--- src/rtl/l1_mshr_pkg.sv ---
`default_nettype none
// ============================================================================
// Module      : l1_mshr_pkg
// Description : Shared types for the L1 miss-status holding register file.
// Revision    : 1.0 - initial release
// ============================================================================
package l1_mshr_pkg;

    localparam int c_DEF_LINE_BITS    = 5;
    localparam int c_DEF_DATA_WIDTH   = 32;
    localparam int c_DEF_CREG_ID_BITS = 4;

    typedef enum logic [1:0] {
        FREE = 2'd0,
        PEND = 2'd1,
        WAIT = 2'd2,
        FILL = 2'd3
    } entry_state_e;

    typedef enum logic [0:0] {
        R_IDLE   = 1'b0,
        R_REPLAY = 1'b1
    } replay_state_e;

    // Default-width target record; the top re-declares it at its own widths.
    typedef struct packed {
        logic [c_DEF_LINE_BITS-1:0]    offset;
        logic                          rw;
        logic [c_DEF_DATA_WIDTH-1:0]   data;
        logic [c_DEF_CREG_ID_BITS-1:0] id;
    } mshr_target_t;

endpackage
`default_nettype wire

--- src/rtl/l1_mshr_target_list.sv ---
`default_nettype none
// ============================================================================
// Module      : l1_mshr_target_list
// Description : Append-only list of merged requests for one MSHR entry.
// Revision    : 1.0 - initial release
// ============================================================================
module l1_mshr_target_list
    import l1_mshr_pkg::*;
#(
    parameter int  TARGETS  = 4,
    parameter type target_t = mshr_target_t
) (
    input  logic    clk,
    input  logic    reset,
    input  logic    push,
    input  target_t push_data,
    input  logic    pop,
    input  logic    clear,
    output target_t head,
    output logic    first,
    output logic    last,
    output logic    full
);
    localparam int c_CNT_W = $clog2(TARGETS + 1);
    localparam int c_PTR_W = (TARGETS > 1) ? $clog2(TARGETS) : 1;

    target_t              r_mem [TARGETS];
    logic [c_CNT_W-1:0]   r_count;
    logic [c_PTR_W-1:0]   r_ptr;

    assign head  = r_mem[r_ptr];
    assign first = (r_ptr == '0);
    assign last  = ((c_CNT_W'(r_ptr) + c_CNT_W'(1)) == r_count);
    assign full  = (r_count == c_CNT_W'(TARGETS));

    always_ff @(posedge clk) begin
        if (reset || clear) begin
            r_count <= '0;
            r_ptr   <= '0;
        end else begin
            if (push && !full) begin
                r_count <= r_count + 1'b1;
            end
            if (pop) begin
                r_ptr <= r_ptr + 1'b1;
            end
        end
    end

    always_ff @(posedge clk) begin
        if (push && !full) begin
            r_mem[r_count[c_PTR_W-1:0]] <= push_data;
        end
    end

endmodule
`default_nettype wire

--- src/rtl/l1_mshr_file.sv ---
`default_nettype none
// ============================================================================
// Module      : l1_mshr_file
// Description : Non-blocking L1D MSHR file: merge, L2 issue, in-order replay.
// Revision    : 1.0 - initial release
// ============================================================================
module l1_mshr_file
    import l1_mshr_pkg::*;
#(
    parameter int ADDR_WIDTH   = 32,
    parameter int LINE_BITS    = 5,
    parameter int DATA_WIDTH   = 32,
    parameter int WORDS        = 8,
    parameter int CREG_ID_BITS = 4,
    parameter int ENTRIES      = 4,
    parameter int MSHR_ID_BITS = 2,
    parameter int TARGETS      = 4
) (
    input  logic                        clk,
    input  logic                        reset,
    input  logic                        miss_valid,
    input  logic [ADDR_WIDTH-1:0]       miss_addr,
    input  logic                        miss_rw,
    input  logic [DATA_WIDTH-1:0]       miss_data,
    input  logic [CREG_ID_BITS-1:0]     miss_id,
    output logic                        miss_ready,
    output logic                        l2_req_valid,
    output logic [ADDR_WIDTH-1:0]       l2_req_addr,
    output logic [MSHR_ID_BITS-1:0]     l2_req_id,
    input  logic                        l2_req_ready,
    input  logic                        l2_resp_valid,
    input  logic [MSHR_ID_BITS-1:0]     l2_resp_id,
    input  logic [DATA_WIDTH*WORDS-1:0] l2_resp_data,
    output logic                        l2_resp_ready,
    output logic                        rep_valid,
    output logic [ADDR_WIDTH-1:0]       rep_addr,
    output logic                        rep_rw,
    output logic [DATA_WIDTH-1:0]       rep_data,
    output logic [CREG_ID_BITS-1:0]     rep_id,
    output logic [DATA_WIDTH*WORDS-1:0] rep_line,
    output logic                        rep_first,
    output logic                        rep_last,
    input  logic                        rep_ready,
    output logic                        full,
    output logic                        empty,
    output logic                        resp_err
);
    localparam int c_TAG_W  = ADDR_WIDTH - LINE_BITS;
    localparam int c_LINE_W = DATA_WIDTH * WORDS;

    typedef struct packed {
        logic [LINE_BITS-1:0]    offset;
        logic                    rw;
        logic [DATA_WIDTH-1:0]   data;
        logic [CREG_ID_BITS-1:0] id;
    } tgt_rec_t;

    entry_state_e              r_state     [ENTRIES];
    entry_state_e              w_state_nxt [ENTRIES];
    logic [c_TAG_W-1:0]        r_line      [ENTRIES];
    tgt_rec_t                  w_head      [ENTRIES];
    replay_state_e             r_rstate, w_rstate_nxt;
    logic [MSHR_ID_BITS-1:0]   r_rep_idx;
    logic [c_LINE_W-1:0]       r_fill_line;
    logic                      r_req_valid;
    logic [ADDR_WIDTH-1:0]     r_req_addr;
    logic [MSHR_ID_BITS-1:0]   r_req_id;
    logic                      r_full, r_empty, r_resp_err;

    logic [c_TAG_W-1:0]        w_miss_line, w_sel_line;
    logic [ENTRIES-1:0]        w_match, w_push, w_pop, w_clear, w_tfull, w_first, w_last;
    tgt_rec_t                  w_new_tgt;
    logic                      w_hit, w_accept, w_alloc, w_sel_valid;
    logic [MSHR_ID_BITS-1:0]   w_hit_idx, w_free_idx, w_tgt_idx, w_sel_idx;
    logic                      w_req_hs, w_resp_acc, w_resp_ok, w_rep_fire, w_rep_done;
    logic                      w_full_nxt, w_empty_nxt;

    assign w_miss_line = miss_addr[ADDR_WIDTH-1:LINE_BITS];
    assign w_new_tgt   = '{offset: miss_addr[LINE_BITS-1:0], rw: miss_rw,
                           data: miss_data, id: miss_id};

    for (genvar gi = 0; gi < ENTRIES; gi++) begin : g_entry
        assign w_match[gi] = (r_state[gi] != FREE) && (r_line[gi] == w_miss_line);
        assign w_push[gi]  = w_accept   && (w_tgt_idx == MSHR_ID_BITS'(gi));
        assign w_pop[gi]   = w_rep_fire && (r_rep_idx == MSHR_ID_BITS'(gi));
        assign w_clear[gi] = w_rep_done && (r_rep_idx == MSHR_ID_BITS'(gi));

        l1_mshr_target_list #(
            .TARGETS  (TARGETS),
            .target_t (tgt_rec_t)
        ) u_tlist (
            .clk       (clk),
            .reset     (reset),
            .push      (w_push[gi]),
            .push_data (w_new_tgt),
            .pop       (w_pop[gi]),
            .clear     (w_clear[gi]),
            .head      (w_head[gi]),
            .first     (w_first[gi]),
            .last      (w_last[gi]),
            .full      (w_tfull[gi])
        );
    end

    // At most one entry can match a line, so the encoder only needs priority for FREE.
    always_comb begin
        w_hit      = 1'b0;
        w_hit_idx  = '0;
        w_free_idx = '0;
        for (int i = ENTRIES - 1; i >= 0; i--) begin
            if (w_match[i]) begin
                w_hit     = 1'b1;
                w_hit_idx = MSHR_ID_BITS'(i);
            end
            if (r_state[i] == FREE) begin
                w_free_idx = MSHR_ID_BITS'(i);
            end
        end
    end

    always_comb begin
        if (w_hit) begin
            miss_ready = ((r_state[w_hit_idx] == PEND) || (r_state[w_hit_idx] == WAIT))
                         && !w_tfull[w_hit_idx];
        end else begin
            miss_ready = !r_full;
        end
    end

    assign w_accept   = miss_valid && miss_ready;
    assign w_alloc    = w_accept && !w_hit;
    assign w_tgt_idx  = w_hit ? w_hit_idx : w_free_idx;
    assign w_req_hs   = r_req_valid && l2_req_ready;
    assign w_resp_acc = l2_resp_valid && l2_resp_ready;
    assign w_resp_ok  = w_resp_acc && (r_state[l2_resp_id] == WAIT);
    assign w_rep_fire = rep_valid && rep_ready;
    assign w_rep_done = w_rep_fire && w_last[r_rep_idx];

    always_comb begin
        for (int i = 0; i < ENTRIES; i++) begin
            w_state_nxt[i] = r_state[i];
            case (r_state[i])
                FREE: if (w_alloc && (w_free_idx == MSHR_ID_BITS'(i)))     w_state_nxt[i] = PEND;
                PEND: if (w_req_hs && (r_req_id == MSHR_ID_BITS'(i)))      w_state_nxt[i] = WAIT;
                WAIT: if (w_resp_ok && (l2_resp_id == MSHR_ID_BITS'(i)))   w_state_nxt[i] = FILL;
                FILL: if (w_rep_done && (r_rep_idx == MSHR_ID_BITS'(i)))   w_state_nxt[i] = FREE;
                default: w_state_nxt[i] = r_state[i];
            endcase
        end
    end

    // Selecting from next-state lets a fresh allocation issue one cycle later
    // and drops the entry whose request is handshaking now.
    always_comb begin
        w_sel_valid = 1'b0;
        w_sel_idx   = '0;
        w_sel_line  = '0;
        w_full_nxt  = 1'b1;
        w_empty_nxt = 1'b1;
        for (int i = ENTRIES - 1; i >= 0; i--) begin
            if (w_state_nxt[i] == PEND) begin
                w_sel_valid = 1'b1;
                w_sel_idx   = MSHR_ID_BITS'(i);
                w_sel_line  = (w_alloc && (w_free_idx == MSHR_ID_BITS'(i))) ? w_miss_line
                                                                             : r_line[i];
            end
            if (w_state_nxt[i] == FREE) begin
                w_full_nxt = 1'b0;
            end else begin
                w_empty_nxt = 1'b0;
            end
        end
    end

    always_ff @(posedge clk) begin
        if (reset) begin
            for (int i = 0; i < ENTRIES; i++) begin
                r_state[i] <= FREE;
            end
            r_full      <= 1'b0;
            r_empty     <= 1'b1;
            r_req_valid <= 1'b0;
            r_req_addr  <= '0;
            r_req_id    <= '0;
        end else begin
            for (int i = 0; i < ENTRIES; i++) begin
                r_state[i] <= w_state_nxt[i];
            end
            r_full  <= w_full_nxt;
            r_empty <= w_empty_nxt;
            if (!r_req_valid || l2_req_ready) begin
                r_req_valid <= w_sel_valid;
                r_req_id    <= w_sel_idx;
                r_req_addr  <= {w_sel_line, {LINE_BITS{1'b0}}};
            end
        end
    end

    always_ff @(posedge clk) begin
        if (w_alloc) begin
            r_line[w_free_idx] <= w_miss_line;
        end
    end

    always_ff @(posedge clk) begin
        if (reset) begin
            r_rep_idx   <= '0;
            r_fill_line <= '0;
            r_resp_err  <= 1'b0;
        end else begin
            if (w_resp_ok) begin
                r_rep_idx   <= l2_resp_id;
                r_fill_line <= l2_resp_data;
            end
            if (w_resp_acc && !w_resp_ok) begin
                r_resp_err <= 1'b1;
            end
        end
    end

    // Replay FSM: state register / next-state / outputs
    always_ff @(posedge clk) begin
        if (reset) begin
            r_rstate <= R_IDLE;
        end else begin
            r_rstate <= w_rstate_nxt;
        end
    end

    always_comb begin
        w_rstate_nxt = r_rstate;
        case (r_rstate)
            R_IDLE:   if (w_resp_ok)  w_rstate_nxt = R_REPLAY;
            R_REPLAY: if (w_rep_done) w_rstate_nxt = R_IDLE;
            default:  w_rstate_nxt = R_IDLE;
        endcase
    end

    always_comb begin
        l2_resp_ready = 1'b0;
        rep_valid     = 1'b0;
        rep_addr      = '0;
        rep_rw        = 1'b0;
        rep_data      = '0;
        rep_id        = '0;
        rep_line      = '0;
        rep_first     = 1'b0;
        rep_last      = 1'b0;
        case (r_rstate)
            R_IDLE: l2_resp_ready = 1'b1;
            R_REPLAY: begin
                rep_valid = 1'b1;
                rep_addr  = {r_line[r_rep_idx], w_head[r_rep_idx].offset};
                rep_rw    = w_head[r_rep_idx].rw;
                rep_data  = w_head[r_rep_idx].data;
                rep_id    = w_head[r_rep_idx].id;
                rep_line  = r_fill_line;
                rep_first = w_first[r_rep_idx];
                rep_last  = w_last[r_rep_idx];
            end
            default: ;
        endcase
    end

    assign l2_req_valid = r_req_valid;
    assign l2_req_addr  = r_req_addr;
    assign l2_req_id    = r_req_id;
    assign full         = r_full;
    assign empty        = r_empty;
    assign resp_err     = r_resp_err;

endmodule
`default_nettype wire
--- config.mk ---
export PLATFORM = asap7
export DESIGN_NAME = l1_mshr_file
export DESIGN_NICKNAME = d
export VERILOG_FILES = /design/src/rtl/l1_mshr_pkg.sv /design/src/rtl/l1_mshr_target_list.sv /design/src/rtl/l1_mshr_file.sv
export SDC_FILE = /design/constraint.sdc
export NUM_CORES = 2
export LEC_CHECK = 0
export BUFFER_PORTS_ARGS = -buffer_cell BUFx4_ASAP7_75t_R
export CORE_ASPECT_RATIO = 1.1
export CORE_MARGIN = 1.2
export CORE_UTILIZATION = 45
export CORNER = BC
export CTS_BUF_LIST = BUFx16f_ASAP7_75t_R
export CTS_CLUSTER_DIAMETER = 8
export DETAILED_ROUTE_END_ITERATION = 8
export PLACE_DENSITY = 0.69
export SETUP_SLACK_MARGIN = 50.0
export SLEW_MARGIN = 20
export SYNTH_ARGS = -nofsm -noshare
export SYNTH_HDL_FRONTEND = slang
export SYNTH_SLANG_ARGS = --single-unit
--- constraint.sdc ---
# times in ps, capacitances in fF
create_clock -name clk -period 430 [get_ports clk]
set_clock_uncertainty 15 [all_clocks]
set_input_delay 64.5 -clock clk [delete_from_list [all_inputs] [get_ports clk]]
set_output_delay 64.5 -clock clk [all_outputs]
set_load 1 [all_outputs]
# After elaboration in Yosys (flattened, before gate mapping)
# Memories as Yosys holds them, arrays and structs flattened. A register that Yosys moved wholly into a read port is not among the register bits.
# Cells that the tools add are included.
# op_classes
addsub	12
magnitude_cmp	3
n_eq_ne	46
mux	103
bitwise_logic	6
n_reduce_logical	78
# op_table
op	count
$mux 256	1
$mux 27	8
$eq 27x27->1	4
$mux 2	43
$bmux 42 s2	1
$mux 42	2
$mux 32	2
$logic_and 1x1->1	41
$eq 2x2->1 const B	20
$mux 1	37
$logic_not 2->1	17
$pmux 2 s4	4
$eq 2x1->1 const B	14
$add 2x1->3 const B	4
$add 3x1->3 const B	4
$eq 3x3->1	4
$eq 3x3->1 const B	4
$logic_not 1->1	9
$add 2x1->2 const B	4
$reduce_bool 2->1	4
$bmux 1 s2	3
$logic_or 1x1->1	6
$lt 2x3->1 const B	2
$mux 4	1
other kinds (6)	9
# totals
regBits	312
ram_bits	788
in_bits	333
out_inout_bits	368
word_cells	271
memories	6
# mem_list
memory	words	word_bits	rd	rd_clocked_by_memory_dff	wr	line	source
g_entry[0].u_tlist.r_mem	4	42	1	1	1	l1_mshr_target_list.sv:27	target_t r_mem [TARGETS];
g_entry[1].u_tlist.r_mem	4	42	1	1	1	l1_mshr_target_list.sv:27	
g_entry[2].u_tlist.r_mem	4	42	1	1	1	l1_mshr_target_list.sv:27	
g_entry[3].u_tlist.r_mem	4	42	1	1	1	l1_mshr_target_list.sv:27	
r_line	4	27	5	1	1	l1_mshr_file.sv:60	logic [c_TAG_W-1:0] r_line [ENTRIES];
r_state	4	2	6	0	4	l1_mshr_file.sv:58	entry_state_e r_state [ENTRIES];

# Depth between registers and ports, before layout
# An unclocked memory read counts as a cell.
# depth
word_depth	22
depth_mapped	14
ltp_nobuf	11

# Modules after synthesis
# From an unflattened synthesis, not the netlist that was laid out.
# unflattened
cells_unflattened	6485
hier_area_um2	805.078
# modules_own_cells
mod	instances	cells_each	area_per_inst_um2	seq_area_each_um2
l1_mshr_file	1	2881	353.580	119.556
l1_mshr_target_list (g_entry[1].u_tlist ...)	3	901	112.878	51.030
l1_mshr_target_list (g_entry[0].u_tlist)	1	901	112.864	51.030

# Least setup slack after synthesis
# Ideal clock, no wire load.
# synth_timing
kind	input port to flip-flop
start	in miss_addr[16]
end	reg r_req_addr[24], in the netlist l2_req_addr[24]
setup_time_ps	15.0
arrival_ps	350.6
setup_slack_ps	49.4
stages	14
n_path_buf	4
cell_sequence	BUFx3 -> XNOR2x1 -> OR5x1 -> OR4x1 -> OA33x2 -> AND3x2 -> OA21x2 -> BUFx6f -> AOI22x1 -> BUFx6f -> BUFx12f -> OA31x2 -> OA211x2 -> OA21x2
# synth_between
elab_chain_len	21
word_cells_on_any_way	52
classes_between	eq/ne (10); mux (27); reduce/logical (14); memory (1)
# synth_lines
element	line	source
from (decl)	l1_mshr_file.sv:22	input logic [ADDR_WIDTH-1:0] miss_addr,
$eq 27x27->1	l1_mshr_file.sv:83	assign w_match[gi] = (r_state[gi] != FREE) && (r_line[gi] == w_miss_line);
$logic_and 1x1->1	l1_mshr_file.sv:83	
$mux 2 (4 in a row)	l1_mshr_file.sv:111	if (w_match[i]) begin
$mem_v2 4x2 or $bmux 1 s2 (tied branches)	--	
$eq 2x1->1 (tied with other cells)	l1_mshr_file.sv:123	miss_ready = ((r_state[w_hit_idx] == PEND) || (r_state[w_hit_idx] == WAIT))
$logic_or 1x1->1 or $logic_not 1->1 (tied branches)	l1_mshr_file.sv:123, l1_mshr_file.sv:124	
$logic_and 1x1->1	l1_mshr_file.sv:124	&& !w_tfull[w_hit_idx];
$mux 1	l1_mshr_file.sv:122	if (w_hit) begin
$logic_and 1x1->1	l1_mshr_file.sv:130	assign w_accept = miss_valid && miss_ready;
$logic_and 1x1->1 (*)	l1_mshr_file.sv:131	assign w_alloc = w_accept && !w_hit;
$logic_and 1x1->1	l1_mshr_file.sv:143, l1_mshr_file.sv:164	
$mux 2	l1_mshr_file.sv:143	FREE: if (w_alloc && (w_free_idx == MSHR_ID_BITS'(i))) w_state_nxt[i] = PEND;
$pmux 2 s4	l1_mshr_file.sv:142	case (r_state[i])
$eq 2x1->1	l1_mshr_file.sv:161	if (w_state_nxt[i] == PEND) begin
$mux 27 (3 in a row)	l1_mshr_file.sv:161	
$mux 27 (*)	l1_mshr_file.sv:161	
to (signal assigned)	l1_mshr_file.sv:194	r_req_addr <= {w_sel_line, {LINE_BITS{1'b0}}};
to (decl)	l1_mshr_file.sv:66	logic [ADDR_WIDTH-1:0] r_req_addr;
# Mark *: on every way between the ends. The rest lies on a longest branch, timed or not. The select of a mux whose other input is x is not followed.
# A chain may end at the register's enable or synchronous reset.

==> results.md <==
* Die ar. at 1960 um2
* Drt drc at 0
* LEAKAGE at 714 nW
* M3 wire length at 11,600 um
* Post-route insts no fill at 7,767
* Switching pwr at 3.84 mW
* Sw frac at 29.5%
* Row count at 162
* Syn Inst Count at 6,068
* CTS tree: built
* Hold Startpoint: rep_ready
* Worst Tran Pin Value at 214 ps
* #FFs+latches synth at 1,110
* DR WL M4 at 3740 um
* Number of diodes at 0
* Post-synth top area share at 41.1%
* Worst setup path class: flop to flop
* Critical Path RT at 478 ps
* Wirelength per Cell at 3.17 um
* TritonCTS Sinks at 1,110
* Startpoint Class: flop
* Mean area per synthesized cell at 0.130 um2
* Post-Layout Inst Area at 987 um2
* Synth Cell Area at 788 um2
* Vias in the first global route at 54,467
* Fin crit share at 92.5%
* Flop pwr share at 45.2%
* Layout area overhead at 25.3%
* CTS root buffer: BUFx16f
* CP endpoint kind: flop
* Synth unique cells at 47
* Worst VDD drop at 0.00613 V
* Initial core utilization at 45.2%
* Slew Viols, Final at 0
* Crit path DAT at 446 ps
* CTS buffer count at 84
* Final hold vios at 0
* Internal power at 9.18 mW
* Hold path cells at 4
* CP Max Fanout at 7
* Global-route wire length before repair at 33,500 um
* Critical path origin: r_line[3][24]
* Crit Reg-Reg Startpoint: r_line[3][24]
* Die W at 42.3 um
* Ys Warns at 1
* Clock share of power at 30.5%
* Worst R2R Path Depth at 14
* I/O Pins at 701
* Post-layout util at 56.7%
* Top post-synthesis cells by area: DFFHQNx1 (41%), NOR2x1 (9.7%), OA211x2 (8.9%), AO21x1 (8.0%), NAND2x1 (6.7%)
* Slew margin rel. at 33.1%
* Die height at 46.3 um
* GR Overflow Total at 0
* Hpwl dp at 15,300 um
* Placed inst area at 851 um2
* Max-cap viol count at 0
* Layout cell share with drive strength beyond 1 at 44.5%
* Comb pwr share at 24.3%
* Pwr Total at 13.0 mW
* Fmax at 2520 MHz
* RSZ-0062 raised after global routing: true
* Cell Pwr Density at 13,200 nW/um2
* DRT Pass-1 Iters at 4
* Max clock buf depth at 3
* Worst skew pair latency at 83 ps
* Post-layout min period at 398 ps
* DR vias at 63,510
* Remaining antenna violation count after routing at 0
* Placed Cells at 6,814
* Placer Congestion at 0.610
* All-Layer GR Usage at 13.8%
* Setup Total Neg Slack at 0 ps
* Synth area leader: DFFHQNx1
* Largest net degree at the start of global routing at 86
* I/O Buffers at 695
* Seq/Total Area, Yosys at 41.1%
* H-Tree Depth at 3
* Fin nets at 7,627
* Status: complete, no violations
* Final setup vio count at 0
* Number of DRC markers in iteration 0 at 1,539
* Hold Path Class: primary input to flop
* WL final at 24,600 um
* M2 Routed Length at 8170 um
* Core area at 1740 um2
* DR vias/cell at 8.18
* Clk pin slew, worst setup/hold paths at 13 ps
registers in the layout, indices dropped and copies added, names as in the netlist, named ones only:
name	flops
empty	1
full	1
g_entry.u_tlist.r_count	12
g_entry.u_tlist.r_mem	672
g_entry.u_tlist.r_ptr	8
l2_req_addr	27
l2_req_id	2
l2_req_valid	1
r_fill_line	256
r_line	108
r_rep_idx	2
r_rstate	1
r_state	8
resp_err	1
metrics by stage:
step,setup WS [ps],hold slack (ps)
3_3_place_gp,11.2,22.0
6_report,32.4,11.5
3_5_place_dp,10.1,21.7
4_1_cts,26.1,0.000638
2_1_floorplan,50.5,20.3
5_1_grt,28.9,4.85
critical path, stage by stage, from the launching register on:
cell      delay (ps)
DFFHQNx1          44
XOR2x2            27
AND4x1            25
AND4x1            24
AND4x1            26
AO221x1           25
AOI21x1           13
BUFx3             18
BUFx6f            11
OR3x1             21
OR4x2             40
BUFx6f            20
BUFx12f           15
NAND2x2           17
OA21x2            17
cell usage after synthesis (all sizes together):
library cell  number
DFFHQN          1110
NOR2             874
AO21             721
NAND2            610
OA211            598
BUF              569
INV              339
OA21             242
AND2             189
OR2              115
AND3              88
AOI211            85
AOI21             65
OR4               65
OR3               58
AO32              57
OAI21             56
XNOR2             50
AND4              49
XOR2              33
OA31              28
AO22              13
AO221             11
OAI22              9
OA22               7
NAND3              6
AOI22              4
NOR3               4
AND5               3
OR5                3
AO222              2
OA33               2
AO211              1
AOI221             1
TIELO              1
area by class of cell:
class / count / area, um2
tap: 406 / 11.8
sequential: 1110 / 324
multi-input combinational: 4054 / 411
clock buffer: 86 / 27.6
timing repair inverter: 2 / 0.175
inverter: 339 / 15.2
clock inverter: 67 / 17.2
timing repair buffer: 1698 / 180
tie: 5 / 0.219
fill: 8016 / 756
logic make-up after synthesis:
family | count (synthesis) | synth area share [%]
simple gates | 2064 | 23.3
flops | 1110 | 41.1
buf+inv | 908 | 7.72
other cells | 1 | 0.00555
compound gates | 1902 | 26.2
xor+xnor | 83 | 1.70
power groups by stage:
stage / registers (mW) / clock network, mW / logic, mW
3_5_place_dp: 5.98 / 0 / 2.89
3_3_place_gp: 5.98 / 0 / 2.86
6_report: 5.88 / 3.97 / 3.17
5_1_grt: 5.91 / 4.09 / 3.29
4_1_cts: 5.85 / 3.97 / 3.05
2_1_floorplan: 5.89 / 0 / 2.55
layer usage:
layer / GRT usage [%] / share of wire [%] / vias up
M7: 0 / 0 / -
M6: 0 / 0.012 / 2
M5: 4.04 / 4.3 / 8
M4: 5.99 / 15 / 741
M3: 27.5 / 47 / 5130
M2: 30.0 / 33 / 34621
M1: - / - / 23008
placed cells by master, fill, tap and decap left out, types with 8 or more instances in the layout:
cell type / count
AO22x1: 11
BUFx4: 666
AND2x4: 8
AND3x1: 77
NOR2x1: 836
AO221x1: 10
INVx2: 13
BUFx16f: 95
NAND2x2: 58
NOR2x2: 38
BUFx6f: 166
AOI211x1: 85
XOR2x2: 33
AND2x2: 181
BUFx2: 554
CKINVDCx6p67: 8
AND4x1: 41
BUFx12f: 81
AOI21x1: 65
AND3x4: 11
OA211x2: 598
AO21x1: 720
BUFx3: 177
OR4x1: 63
OR2x2: 115
AO32x1: 57
INVx1: 329
AND4x2: 8
OA21x2: 242
OAI21x1: 56
DFFHQNx2: 20
NAND2x1: 552
XNOR2x2: 46
DFFHQNx1: 1086
OAI22x1: 9
BUFx4f: 30
OA31x2: 28
OR3x1: 57
path summary, 6_finish.rpt:
kind / slack (ps) / end
max: 32 / g_entry[1].u_tlist.r_mem[1][6]
min: 12 / r_rstate
max reg2reg: 32 / g_entry[1].u_tlist.r_mem[1][6]
min reg2reg: 22 / resp_err
timing repair:
| item | in CTS | in global routing |
|---|---|---|
| setup buffers | 68 | 85 |
| endpoints found under the setup margin | 91 | 567 |
| pin swaps | 135 | 103 |
| gates resized for setup | 290 | 277 |
| gates cloned | 44 | 49 |
| hold buffers | 554 | 0 |
| endpoints found under the hold margin | 983 | 0 |
Note: power is estimated with default switching activity, not from simulation.
